===== config.mk =====
export PLATFORM = asap7
export DESIGN_NAME = hazard_control_unit
export DESIGN_NICKNAME = d
export VERILOG_FILES = /design/src/rtl/hazard_control_unit.sv
export SDC_FILE = /design/constraint.sdc
export NUM_CORES = 1
export LEC_CHECK = 0
export BUFFER_PORTS_ARGS = -buffer_cell BUFx2_ASAP7_75t_R
export CAP_MARGIN = 25
export CORE_MARGIN = 1.2
export CORE_UTILIZATION = 56
export CORNER = WC
export DETAILED_ROUTE_END_ITERATION = 8
export MAX_ROUTING_LAYER = M5
export PLACE_DENSITY = 0.87
export SETUP_SLACK_MARGIN = 30.0
export SYNTH_ARGS = -nofsm -noshare
export SYNTH_HDL_FRONTEND = slang
export SYNTH_SLANG_ARGS = --single-unit

===== constraint.sdc =====
# times in ps, capacitances in fF
create_clock -name clk -period 703 [get_ports clk]
set_input_delay 105.45 -clock clk [delete_from_list [all_inputs] [get_ports clk]]
set_output_delay 105.45 -clock clk [all_outputs]
set_load 1 [all_outputs]

===== src/rtl/hazard_control_unit.sv =====
// Hazard and stall controller for the 5-stage MIPS pipeline: load-use and branch-in-ID
// interlocks, a multi-cycle MDU busy tracker, and saturating stall/flush counters.
module hazard_control_unit #(
    parameter int REG_AW      = 5,
    parameter int MDU_LATENCY = 4,
    parameter int CNT_W       = 16
) (
    input  logic              clk,
    input  logic              reset,
    input  logic [REG_AW-1:0] id_rs,
    input  logic [REG_AW-1:0] id_rt,
    input  logic              id_uses_rs,
    input  logic              id_uses_rt,
    input  logic              id_branch,
    input  logic              id_branch_taken,
    input  logic              id_mdu_start,
    input  logic              id_mdu_read,
    input  logic [REG_AW-1:0] ex_rd,
    input  logic              ex_reg_write,
    input  logic              ex_mem_read,
    input  logic [REG_AW-1:0] mem_rd,
    input  logic              mem_mem_read,
    input  logic              cnt_clear,
    output logic              pc_write,
    output logic              ifid_write,
    output logic              ifid_flush,
    output logic              control_mux,
    output logic              mdu_busy,
    output logic [CNT_W-1:0]  stall_count,
    output logic [CNT_W-1:0]  flush_count
);

    typedef enum logic {
        IDLE,
        BUSY
    } mdu_state_t;

    localparam logic [7:0] MDU_LOAD = 8'(MDU_LATENCY);

    mdu_state_t       state_q, state_d;
    logic [7:0]       mdu_cnt_q, mdu_cnt_d;
    logic [CNT_W-1:0] stall_count_q, stall_count_d;
    logic [CNT_W-1:0] flush_count_q, flush_count_d;

    logic match_ex, match_mem;
    logic stall, mdu_accept;

    // Register 0 is hard-wired to zero, so a write to it can never be a true dependency.
    assign match_ex  = (ex_rd != '0) &&
                       ((id_uses_rs && ex_rd == id_rs) || (id_uses_rt && ex_rd == id_rt));
    assign match_mem = (mem_rd != '0) &&
                       ((id_uses_rs && mem_rd == id_rs) || (id_uses_rt && mem_rd == id_rt));

    assign mdu_busy   = (mdu_cnt_q != '0);
    assign stall      = (ex_mem_read && match_ex) ||
                        (id_branch && ex_reg_write && match_ex) ||
                        (id_branch && mem_mem_read && match_mem) ||
                        (mdu_busy && (id_mdu_start || id_mdu_read));
    assign mdu_accept = id_mdu_start && !stall;

    always_comb begin
        // NOTE: every output gets a default first so no path through the ifs infers a latch.
        pc_write    = 1'b1;
        ifid_write  = 1'b1;
        ifid_flush  = 1'b0;
        control_mux = 1'b1;
        if (!reset) begin
            if (stall) begin
                pc_write    = 1'b0;
                ifid_write  = 1'b0;
                control_mux = 1'b0;
            end else if (id_branch && id_branch_taken) begin
                ifid_flush = 1'b1;
            end
        end
    end

    always_comb begin
        state_d   = state_q;
        mdu_cnt_d = mdu_cnt_q;
        case (state_q)
            IDLE: begin
                if (mdu_accept) begin
                    mdu_cnt_d = MDU_LOAD;
                    state_d   = BUSY;
                end
            end
            BUSY: begin
                mdu_cnt_d = mdu_cnt_q - 8'd1;
                if (mdu_cnt_q == 8'd1) state_d = IDLE;
            end
            default: state_d = IDLE;
        endcase
    end

    always_comb begin
        stall_count_d = stall_count_q;
        flush_count_d = flush_count_q;
        if (cnt_clear) begin
            stall_count_d = '0;
            flush_count_d = '0;
        end else begin
            if (stall && stall_count_q != '1) stall_count_d = stall_count_q + 1'b1;
            if (ifid_flush && flush_count_q != '1) flush_count_d = flush_count_q + 1'b1;
        end
    end

    // NOTE: state uses non-blocking assignments and an async reset, so reset aborts the MDU at once.
    always_ff @(posedge clk or posedge reset) begin
        if (reset) begin
            state_q       <= IDLE;
            mdu_cnt_q     <= '0;
            stall_count_q <= '0;
            flush_count_q <= '0;
        end else begin
            state_q       <= state_d;
            mdu_cnt_q     <= mdu_cnt_d;
            stall_count_q <= stall_count_d;
            flush_count_q <= flush_count_d;
        end
    end

    assign stall_count = stall_count_q;
    assign flush_count = flush_count_q;

endmodule


Word level (Yosys, flattened, before mapping)
Cells that the tools add are included.
{ "op_classes": {"bitwise_logic": 1, "eq_ne": 8, "add_sub_neg": 3, "n_mux": 14, "n_reduce_logical": 28} }
{ "ops": {"columns": ["op", "n"], "rows": [
  ["two-way mux 16 bit", 4],
  ["adder 16 x 1 -> 16 bit (second input constant)", 2],
  ["inequality test 16 bit (second input constant)", 2],
  ["equality test 5 bit", 4],
  ["logical AND 1 bit", 16],
  ["one-hot mux 8 bit (2 select lines)", 1],
  ["nonzero test 5 bit", 2],
  ["equality test 8 x 1 -> 1 bit (second input constant)", 1],
  ["two-way mux 8 bit", 1],
  ["nonzero test 8 bit", 1],
  ["subtractor 8 x 1 -> 8 bit (second input constant)", 1],
  ["two-way mux 1 bit", 7],
  ["logical OR 1 bit", 6],
  ["nonzero test 2 bit", 2],
  ["inequality test 2 bit (second input constant)", 1],
  ["one-hot mux 1 bit (2 select lines)", 1],
  ["logical NOT 1 bit", 1],
  ["NOT 1 bit", 1]
]} }
{ "word_totals": {"input_bits": 32, "ff_bits": 41, "out_inout_bits": 37, "wordCells": 58} }

Depth between registers and ports, before layout
Gate-level depths: netlist of the first run.
{ "logic_depth": {"word_depth": 13, "ltp_mapped": 8, "ltp_nobuf": 6} }

Worst setup path before layout of the first run
No wires, ideal clock.
{ "synth_timing": {"path_kind": "input-to-reg", "startpoint": "input port reset", "endpoint": "register flush_count_q[14], in the netlist flush_count[14]", "path_buffers": 1, "setup_time_ps": 34.0, "path_stages": 6, "slack_ps": 68.8, "required_time_ps": 669.0, "t_arrival_ps": 600.3, "path_cell_list": "INVx1 -> AND3x1 -> BUFx2 -> AND5x1 -> AND5x1 -> AO21x2"} }
{ "synth_via": {"elab_chain_cells": 3} }
{ "synth_lines": {"columns": ["element", "line_no", "rtl"], "rows": [
  ["start: declaration", "9", "input logic reset,"],
  ["two-way mux 1 bit", "67", "if (!reset) begin"],
  ["logical AND 1 bit", "104", "if (ifid_flush && flush_count_q != '1) flush_count_d = flush_count_q + 1'b1;"],
  ["nonzero test 2 bit (no line)", null, null],
  ["end signal: assignment", "119", "flush_count_q <= flush_count_d;"],
  ["end: declaration", "43", "logic [CNT_W-1:0] flush_count_q, flush_count_d;"]
]} }
No other way between the ends.
A chain may end at the register's enable or synchronous reset.

Worst setup path in the final report of the first run
{ "layout_timing": {"startpoint": "register flush_count_q[1], in the netlist flush_count[1]", "endpoint": "register flush_count_q[13], in the netlist flush_count[13]"} }
{ "layout_via": {"elab_chain_cells": 3, "word_cells_on_any_way": 6, "cone_classes": "add/sub: 1; eq/ne: 1; mux: 2; reduce/logical: 2"} }
{ "layout_lines": {"columns": ["element", "line_no"], "rows": [
  ["adder 16 x 1 -> 16 bit / inequality test 16 bit (equally long branches)", "104"],
  ["two-way mux 16 bit / logical AND 1 bit (equally long branches)", "104"],
  ["two-way mux 16 bit / nonzero test 2 bit (equally long branches)", null]
]} }
Parallel ways exist; a longest one is shown, timed or not. The select of a mux whose other input is x is not followed.

==> impl_results.rst, run 1 <==
.. list-table::
   :header-rows: 1

   * - Metric
     - Value
   * - Run status
     - finished, final reports clean
   * - Detailed router's first-iteration violation count
     - 80
   * - Pin slew with the least headroom to its limit
     - 239 ps
   * - Total negative slack for setup checks
     - 0 ps
   * - Worst Setup SP
     - flush_count[1]
   * - Commonest cells in the netlist
     - 45 x INVx1, 41 x DFFASRHQNx1, 26 x XNOR2x2
   * - Drt drc
     - 0
   * - Starting utilization of the core area
     - 57.7%
   * - Type of destination of the critical path
     - flip-flop
   * - Cell area after technology mapping
     - 40.9 um^2
   * - Ratio of cells with drive above 1 in the final layout
     - 36.7%
   * - Gate count of the mapped netlist
     - 296
   * - Input/output buffers
     - 68
   * - Post-Route WL
     - 832 um
   * - Sw Ratio
     - 33.2%
   * - # IOs
     - 69
   * - # Post-CTS Setup Buffers
     - 0
   * - Cell at the root of the clock tree
     - BUFx2
   * - Register area
     - 15.5 um^2
   * - CTS resizes
     - 0
   * - Warning count from the yosys run
     - 1
   * - Switching component of the power
     - 0.0427 mW
   * - Mapped Avg Cell Area
     - 0.138 um^2
   * - Count of vias placed by the detailed router
     - 3140
   * - Slew margin rel.
     - 25.4%
   * - Clock tree skew after final layout
     - 9.21 ps
   * - H-Tree Depth
     - 2
   * - Total global-route track usage
     - 10.9%
   * - Critical path arrival
     - 627 ps
   * - Post-synthesis sequential element count
     - 41
   * - Floorplan die height
     - 10.9 um
   * - Core Footprint
     - 71.0 um^2
   * - Global-route congestion overflow total
     - 0
   * - Clk pin slew, worst setup/hold paths
     - 55 ps
   * - Min Clock Period, post-route
     - 572 ps
   * - Data required time at the worst endpoint
     - 758 ps
   * - Netlist cell types
     - 34
   * - Crit path largest cell delay
     - 122 ps
   * - Internal power summed over all cells
     - 0.0855 mW
   * - Remaining number of nets flagged by the antenna check after routing
     - 0
   * - Peak VDD IR
     - 0.899 mV
   * - Unrepaired setup endpoints after global routing
     - no
   * - Cells traversed along the worst timing path
     - OR4x1, OR3x1, OR5x2, AND5x1, NAND3x1, AND3x2
   * - NumNets Final
     - 426
   * - Sequential power share
     - 41.3%
   * - Final number of max-transition violations
     - 0
   * - Startpoint-to-endpoint class of the critical path
     - reg2reg
   * - Total power per unit cell area
     - 2620 nW/um^2
   * - Post-synth top area cell
     - DFFASRHQNx1
   * - Worst hold path type
     - in2async
   * - Number of buffers inserted by hold repair at cts
     - 0
   * - Syn-to-layout area delta
     - 20.1%
   * - HPWL after detailed placement
     - 660 um
   * - Pre-Repair DR Iteration Count
     - 4
   * - Maximum number of pins on one net before global-route repair
     - 29
   * - Die outline area
     - 120 um^2
   * - Fillers
     - 359
   * - Multi-input gate area in the final layout
     - 21.8 um^2
   * - Share of synthesized registers carrying an async set or reset
     - 100%
   * - Top cells by area in the synthesized netlist
     - DFFASRHQNx1 38%, XNOR2x2 10%, INVx1 4.8%
   * - Antenna diodes
     - 0
   * - Max Freq
     - 1750 MHz
   * - Number of global-route vias before repair
     - 2905
   * - Combinational cell fraction of total power
     - 31.6%
   * - Launching element type of the critical path
     - flip-flop
   * - Cell with the most instances after synthesis
     - INVx1
   * - Overall die width
     - 10.9 um
   * - Predominant post-synthesis flop cell
     - DFFASRHQNx1
   * - Per-cell routed wire length
     - 1.82 um
   * - CTS tree
     - built
   * - Number of setup violations in the final report
     - 0
   * - Part of the Yosys area used for sequential elements
     - 38.0%
   * - Final hold violations
     - 0
   * - Static leakage
     - 513 nW
   * - Crit Path Max Fanout
     - 7
   * - Worst-Skew Late Latency
     - 81 ps
   * - Global-route wire length before repair
     - 1350 um
   * - Clk network pwr share
     - 27.1%
   * - Standard-cell row count
     - 31
   * - Crit path max-delay cell type
     - DFFASRHQNx1
   * - RD Place Congestion
     - 0.626
   * - Maximum number of buffers from clock root to sink
     - 2
   * - Clock sink total
     - 41
   * - Via/cell ratio
     - 6.87
   * - Number of max-cap violations
     - 0
   * - TritonCTS buffer count
     - 5
   * - Area share of the largest cell type after synthesis
     - 38.0%
   * - Total design power
     - 0.129 mW
   * - Flop2flop setup slack
     - 131 ps
   * - Final period utilization
     - 81.4%
   * - Worst R2R Start
     - flush_count[1]
-- cell families (layout without fill, tap and decap cells) --
group,after synthesis,count (layout),share of synthesized area [%]
compound gates,51,51,16.0
xor+xnor,28,28,11.0
buf+inv,66,125,8.55
flops,41,41,38.0
other cells,1,41,0.107
simple gates,109,109,26.4
-- final timing paths --
kind                                   endpoint  cells after the start
worst max-delay path            flush_count[13]                      6
worst min-delay path             stall_count[4]                      2
worst max register to register  flush_count[13]                      6
worst min register to register  flush_count[15]                      1
max in group asynchronous        flush_count[3]                      3
min in group clk                        state_q                      3
-- metal layers --
layer  wire length (um)  track usage (%)
M2                  302             19.4
M3                  419             16.7
M4                   85             2.45
M5                   25             2.50
M6                    0                -
M7                    0                -
-- registers in the layout (all words and copies together) (netlist names) --
signal / count
stall_count: 16
mdu_cnt_q: 8
state_q: 1
flush_count: 16
-- metrics by stage --
step	instances	worst slack [ps]	hold WS (ps)	instance area [um^2]	utilization (%)
after global routing	457	116	49.1	49.1	69.2
final	457	131	51.6	49.1	69.2
after CTS	457	134	51.4	49.1	69.2
after detailed placement	449	142	89.3	48.2	67.9
after floorplan	336	68.8	84.0	42.7	-
after global placement	449	145	88.2	48.2	67.9
-- power by group through the flow --
| stage | combinational, mW | clock (mW) | sequential [mW] |
|---|---|---|---|
| finish | 0.0407 | 0.0349 | 0.0532 |
| global placement | 0.0397 | 0 | 0.0542 |
| global route | 0.0423 | 0.0364 | 0.0538 |
| CTS | 0.0406 | 0.0350 | 0.0532 |
| floorplan | 0.0363 | 0 | 0.0521 |
| detailed placement | 0.0406 | 0 | 0.0543 |
-- critical path, delay by kind of cell (launching register included) --
| family | cells | cell delay, ps |
|---|---|---|
| AND/OR/NAND/NOR | 6 | 424 |
| flip-flops | 1 | 122 |
-- cell type report --
cell class                      instances  area share [%]
Tap cell                               62            3.68
Multi-Input combinational cell        188            44.4
Inverter                               45            4.04
Timing Repair Buffer                   72            10.7
Clock buffer                            8            1.87
Tie cell                               41            3.65
Sequential cell                        41            31.6
-- cells in the final DEF (no fill, tap or decap), types with 2 or more instances in the layout --
cell	count
NAND3x1	3
DFFASRHQNx1	41
AO32x1	2
OR5x1	10
NOR3x1	2
OA211x2	7
AO31x2	5
OR3x1	18
AND2x2	6
AND5x1	5
OA21x2	2
BUFx2	77
TIEHIx1	41
AOI21x1	5
XNOR2x2	26
AND4x1	13
NAND2x1	7
OR4x1	10
AO21x1	11
OAI21x1	12
BUFx8	2
AND3x1	17
OR2x2	10
NOR2x1	5
INVx1	44
XOR2x2	2
OA31x2	2
(Power assumes the default switching activity.)
==> run 2, diff against run 1 <==
- clock period: 703 -> 550 ps (I/O delays scaled with it)
==> impl_results.rst, run 2 (synthesis results as in run 1) <==
.. list-table::
   :header-rows: 1

   * - Metric
     - Value
   * - Run status
     - finished, final reports clean
   * - Global-route wire length before repair
     - 1470 um (+9.0%)
   * - Final number of max-transition violations
     - 0 (unchanged)
   * - Slew margin rel.
     - 40.0% (+15 points)
   * - Worst R2R Start
     - flush_count[7]
   * - Unrepaired setup endpoints after global routing
     - yes
   * - Crit Path Max Fanout
     - 3 (-4)
   * - Maximum number of pins on one net before global-route repair
     - 43 (+48%)
   * - RD Place Congestion
     - 0.637 (+1.7%)
   * - Standard-cell row count
     - 31 (unchanged)
   * - Cell at the root of the clock tree
     - BUFx2
   * - Total placed cells including tap cells
     - 467 (+4.0%)
   * - Critical path arrival
     - 448 ps (-179 ps)
   * - HPWL after detailed placement
     - 710 um (+7.5%)
   * - Detailed router's first-iteration violation count
     - 80 (unchanged)
   * - Post-route core utilization
     - 72.2% (+3.0 points)
   * - Final period utilization
     - 96.5%
   * - Type of destination of the critical path
     - primary output
   * - Total power per unit cell area
     - 3200 nW/um^2 (+22%)
   * - Ratio of cells with drive above 1 in the final layout
     - 41.1% (+4.4 points)
   * - Cells traversed along the worst timing path
     - AND4x1, NAND3x1, OA21x2, AO221x1, NAND2x1, BUFx3
   * - Min Clock Period, post-route
     - 531 ps
   * - Number of max-cap violations
     - 0 (unchanged)
   * - Pre-Repair DR Iteration Count
     - 4 (unchanged)
   * - # IOs
     - 69 (unchanged)
   * - Worst-case hold path end point
     - state_q
   * - Static leakage
     - 552 nW (+7.5%)
   * - Crit path max-delay cell type
     - DFFASRHQNx1
   * - Clock sink total
     - 41 (unchanged)
   * - Maximum number of buffers from clock root to sink
     - 2 (unchanged)
   * - H-Tree Depth
     - 2 (unchanged)
   * - Worst path top cell family by delay
     - simple AND/OR/NAND/NOR gates
   * - Total global-route track usage
     - 12.0% (+1.0 points)
   * - Per-cell routed wire length
     - 1.86 um (+2.4%)
   * - Cell count of the worst reg-to-reg path
     - 6 (unchanged)
   * - Crit path largest cell delay
     - 106 ps (-15 ps)
   * - Via/cell ratio
     - 6.88 (+0.20%)
   * - Hold Path Origin
     - id_mdu_start
   * - Destination of the worst register-to-register timing path
     - flush_count[8]
   * - Flop2flop setup slack
     - 39 ps (-92 ps)
   * - Antenna diodes
     - 0 (unchanged)
   * - Total negative slack for setup checks
     - 0 ps (unchanged)
   * - Die outline area
     - 120 um^2 (unchanged)
   * - Data required time at the worst endpoint
     - 468 ps (-291 ps)
   * - Input/output buffers
     - 68 (unchanged)
   * - TritonCTS buffer count
     - 5 (unchanged)
   * - Worst Hold Path Cells
     - 3
   * - Floorplan die height
     - 10.9 um (unchanged)
   * - Final standard cell count with taps included and fillers excluded
     - 485 (+6.1%)
   * - Clk pin slew, worst setup/hold paths
     - 58 ps (+3 ps)
   * - Number of global-route vias before repair
     - 3176 (+9.3%)
   * - Final hold violations
     - 0 (unchanged)
   * - Logic depth of the worst setup path including buffers
     - 6 (unchanged)
   * - Most common cell after layout, fill and taps aside
     - BUFx2
   * - Hold WS
     - 36.3 ps (-15.3 ps)
   * - Number of buffer and inverter stages on the critical path
     - 1 (+1)
   * - Startpoint-to-endpoint class of the critical path
     - reg2out
   * - Syn-to-layout area delta
     - 25.3%
   * - Placed Instance Area
     - 49.8 um^2 (+3.2%)
   * - Leading cell types in the layout, fill and taps excluded
     - 100 x BUFx2, 44 x INVx1, 41 x DFFASRHQNx1, 41 x TIEHIx1, 26 x XNOR2x2
   * - Launching element type of the critical path
     - flip-flop
   * - Count of vias placed by the detailed router
     - 3339 (+6.3%)
   * - Post-Route WL
     - 904 um (+8.7%)
   * - Peak VDD IR
     - 1.26 mV (+40%)
   * - Drt drc
     - 0 (unchanged)
   * - Number of buffers inserted by hold repair at cts
     - 0 (unchanged)
   * - Worst-Skew Late Latency
     - 80 ps (about the same)
   * - Clock tree skew after final layout
     - 9.98 ps (+0.767 ps)
   * - Overall die width
     - 10.9 um (unchanged)
   * - Global-route congestion overflow total
     - 0 (unchanged)
   * - Max Freq
     - 1880 MHz
   * - Remaining number of nets flagged by the antenna check after routing
     - 0 (unchanged)
   * - Pin slew with the least headroom to its limit
     - 192 ps (-46.7 ps)
   * - CTS tree
     - built
   * - Starting utilization of the core area
     - 57.7% (unchanged)
   * - Number of setup violations in the final report
     - 0 (unchanged)
   * - NumNets Final
     - 456 (+7.0%)
   * - Worst hold path type
     - in2reg
   * - Core Footprint
     - 71.0 um^2 (unchanged)
   * - Post-route cell area
     - 51.3 um^2 (+4.4%)
run 2: changes by cell type in the layout (fill, tap and decap cells not counted):
cell,change
BUFx8,-2
AND5x2,+1
BUFx5,+1
AND5x1,-1
BUFx2,+23
BUFx3,+6
run 2: routing by layer:
metal / vias up / wire length (um) / global-route usage [%]
M6: 0 / 0 / -
M1: 1243 / - / -
M4: 27 / 89 / 2.51
M5: 0 / 23 / 2.19
M7: - / 0 / -
M2: 1829 / 315 / 20.0
M3: 240 / 476 / 19.7
run 2: final cells by class:
cell class | instances | area, um^2
tap | 62 | 1.81
clock buffer | 6 | 0.569
fill | 353 | 19.7
timing repair buffer | 102 | 7.57
inverter | 45 | 1.98
tie | 41 | 1.79
multi-input combinational | 188 | 22.0
sequential | 41 | 15.5
run 2: worst max path at each step:
stage / start / slack [ps] / endpoint
floorplan: flush_count[1] / 31 / flush_count[3]
global placement: ex_rd[2] / 43 / stall_count[12]
detailed placement: ex_rd[2] / 33 / stall_count[12]
CTS: flush_count[6] / 32 / flush_count[8]
global route: mdu_cnt_q[2] / 10 / ifid_write
finish: mdu_cnt_q[2] / 19 / ifid_write
run 2: per-stage QoR:
stage | power [mW] | worst slack [ps]
6_report | 0.164 | 19.4
5_1_grt | 0.168 | 9.86
4_1_cts | 0.162 | 32.1
3_5_place_dp | 0.123 | 32.8
3_3_place_gp | 0.122 | 42.5
2_1_floorplan | 0.113 | 30.8
run 2: timing repair:
item | CTS | global route
pin swaps | 2 | 4
setup endpoints to repair | 5 | 8
resized for setup | 1 | 3
setup buffers | 9 | 3
run 2: power breakdown:
| part | internal [mW] | switching [mW] | total (mW) |
|---|---|---|---|
| clock | 0.0133 | 0.0208 | 0.0341 |
| sequential | 0.0576 | 0.00710 | 0.0648 |
| combinational | 0.0349 | 0.0297 | 0.0651 |
run 2: tightest hold or removal path: stages:
cell,delay [ps]
BUFx2,26
NAND2x1,25
AOI21x1,16
==> run 3, diff against run 2 <==
- clock period: 550 -> 530 ps (I/O delays scaled with it)
==> impl_results.rst, run 3 (synthesis results as in run 1) <==
.. list-table::
   :header-rows: 1

   * - Metric
     - Value
   * - Run status
     - finished, final reports clean
   * - Clock tree skew after final layout
     - 9.43 ps (-0.549 ps)
   * - Total design power
     - 0.171 mW (+4.1%)
   * - Pre-Repair DR Iteration Count
     - 4 (unchanged)
   * - Worst-Skew Late Latency
     - 81 ps (about the same)
   * - Hold WS
     - 21.3 ps (-15.0 ps)
   * - Worst Setup SP
     - mdu_cnt_q[2]
   * - Global-route wire length before repair
     - 1420 um (-3.3%)
   * - Total global-route track usage
     - 11.5% (-0.46 points)
   * - Post-Route WL
     - 878 um (-2.9%)
   * - Via/cell ratio
     - 6.87 (-0.17%)
   * - M3 WL
     - 432 um (-9.2%)
   * - Worst R2R Start
     - flush_count[6]
   * - M4 global-route usage
     - 2.38% (-0.13 points)
   * - Final period utilization
     - 94.8%
   * - Antenna diodes
     - 0 (unchanged)
   * - Final worst-path setup slack
     - 27.8 ps (+8.38 ps)
   * - Syn-to-layout area delta
     - 27.5%
   * - Ratio of cells with drive above 1 in the final layout
     - 43.4% (+2.3 points)
   * - Final number of max-transition violations
     - 0 (unchanged)
   * - Fillers
     - 342 (-3.1%)
   * - RD Place Congestion
     - 0.628 (-1.4%)
   * - Global routing usage on M3
     - 18.0% (-1.7 points)
   * - Worst hold path type
     - in2async
   * - Number of setup violations in the final report
     - 0 (unchanged)
   * - M2 Usage GRT
     - 19.8% (-0.20 points)
   * - Drt drc
     - 0 (unchanged)
   * - Cell count of the worst reg-to-reg path
     - 6 (unchanged)
   * - # IOs
     - 69 (unchanged)
   * - Floorplan die height
     - 10.9 um (unchanged)
   * - HPWL after detailed placement
     - 698 um (-1.6%)
   * - Most used routing layer
     - M2
   * - Number of max-cap violations
     - 0 (unchanged)
   * - Count of vias placed by the detailed router
     - 3402 (+1.9%)
   * - Total placed cells including tap cells
     - 472 (+1.1%)
   * - Slew margin rel.
     - 23.6% (-16 points)
   * - Crit Path Max Fanout
     - 3 (unchanged)
   * - Min Clock Period, post-route
     - 502 ps
   * - Total negative slack for setup checks
     - 0 ps (unchanged)
   * - Per-cell routed wire length
     - 1.77 um (-4.8%)
   * - Data required time at the worst endpoint
     - 451 ps (-17 ps)
   * - Flop2flop setup slack
     - 29 ps (-10 ps)
   * - Remaining number of nets flagged by the antenna check after routing
     - 0 (unchanged)
   * - Post-route core utilization
     - 73.5% (+1.3 points)
   * - Clk pin slew, worst setup/hold paths
     - 59 ps (about the same)
   * - NumNets Final
     - 465 (+2.0%)
   * - Placed Instance Area
     - 50.1 um^2 (+0.67%)
   * - Final hold violations
     - 0 (unchanged)
   * - Most common cell after layout, fill and taps aside
     - BUFx2
   * - Starting utilization of the core area
     - 57.7% (unchanged)
   * - Overall die width
     - 10.9 um (unchanged)
   * - Max Freq
     - 1990 MHz
   * - Die outline area
     - 120 um^2 (unchanged)
   * - Static leakage
     - 568 nW (+2.9%)
   * - Maximum number of pins on one net before global-route repair
     - 38 (-12%)
   * - Total power per unit cell area
     - 3270 nW/um^2 (+2.3%)
   * - H-Tree Depth
     - 2 (unchanged)
   * - Launching element type of the critical path
     - flip-flop
   * - Pin slew with the least headroom to its limit
     - 245 ps (+52.6 ps)
   * - Leading cell types in the layout, fill and taps excluded
     - 111 x BUFx2, 44 x INVx1, 41 x DFFASRHQNx1, 41 x TIEHIx1, 26 x XNOR2x2
   * - CTS tree
     - built
   * - Number of global-route vias before repair
     - 3147 (-0.91%)
   * - Core Footprint
     - 71.0 um^2 (unchanged)
   * - Critical path arrival
     - 423 ps (-25 ps)
   * - Register area
     - 15.5 um^2 (unchanged)
   * - Type of destination of the critical path
     - primary output
   * - Detailed router's first-iteration violation count
     - 79 (-1.3%)
   * - Multi-input gate area in the final layout
     - 22.1 um^2 (+0.66%)
   * - Input/output buffers
     - 68 (unchanged)
   * - Wire length the detailed router placed on M2
     - 306 um (-2.9%)
   * - Clock sink total
     - 41 (unchanged)
   * - Post-route cell area
     - 52.2 um^2 (+1.7%)
   * - Cell at the root of the clock tree
     - BUFx2
   * - Startpoint-to-endpoint class of the critical path
     - reg2out
   * - TritonCTS buffer count
     - 5 (unchanged)
   * - Final standard cell count with taps included and fillers excluded
     - 495 (+2.1%)
   * - Maximum number of buffers from clock root to sink
     - 2 (unchanged)
   * - Destination of the worst register-to-register timing path
     - flush_count[13]
   * - Worst slack at placement
     - 22.9 ps (-9.88 ps)
   * - Standard-cell row count
     - 31 (unchanged)
   * - Peak VDD IR
     - 1.20 mV (-4.2%)
   * - M4 WL
     - 108 um (+21%)
   * - Global-route congestion overflow total
     - 0 (unchanged)
   * - Unrepaired setup endpoints after global routing
     - yes
-- run 3: changes by cell type in the layout (fill, tap and decap cells not counted), sizes merged --
cell / change
BUF: +10
-- run 3: area by class of cell --
cell class	count	area share, %
inverters	45	3.80
clock buffers	7	1.17
flip-flops and latches	41	29.8
well taps	62	3.47
multi-input cells	188	42.5
repair buffers	111	15.9
tie cells	41	3.44
-- run 3: critical path: stages, from the launching register on --
cell         delay (ps)
DFFASRHQNx1         108
AND4x1               39
NAND3x1              27
OA21x2               42
AOI221x1             37
NAND2x1              40
INVx1                19
BUFx2                31
-- run 3: how the worst max path moves through the flow --
stage	end	slack, ps
2_1_floorplan	flush_count[3]	15
3_3_place_gp	flush_count[10]	28
3_5_place_dp	flush_count[10]	23
4_1_cts	ifid_flush	30
5_1_grt	ifid_flush	10
6_report	ifid_flush	28
-- run 3: repair_timing --
item,in CTS,in global routing
cloned,0,0
resized for setup,3,5
setup buffers,11,4
endpoints found under the setup margin,9,15
hold buffers,1,0
pin swaps,3,5
hold endpoints to repair,4,0
-- run 3: routing by layer --
layer	vias to the layer above	part of all wire, %
M1	1262	-
M2	1808	35
M3	297	49
M4	35	12
M5	0	3.5
M6	0	0
M7	-	0
-- run 3: report_power, final --
group / internal [mW] / leakage, nW / total [mW] / switching [mW]
clock: 0.0140 / 8.96 / 0.0365 / 0.0225
combinational: 0.0376 / 478 / 0.0688 / 0.0307
sequential: 0.0597 / 80.4 / 0.0653 / 0.00552
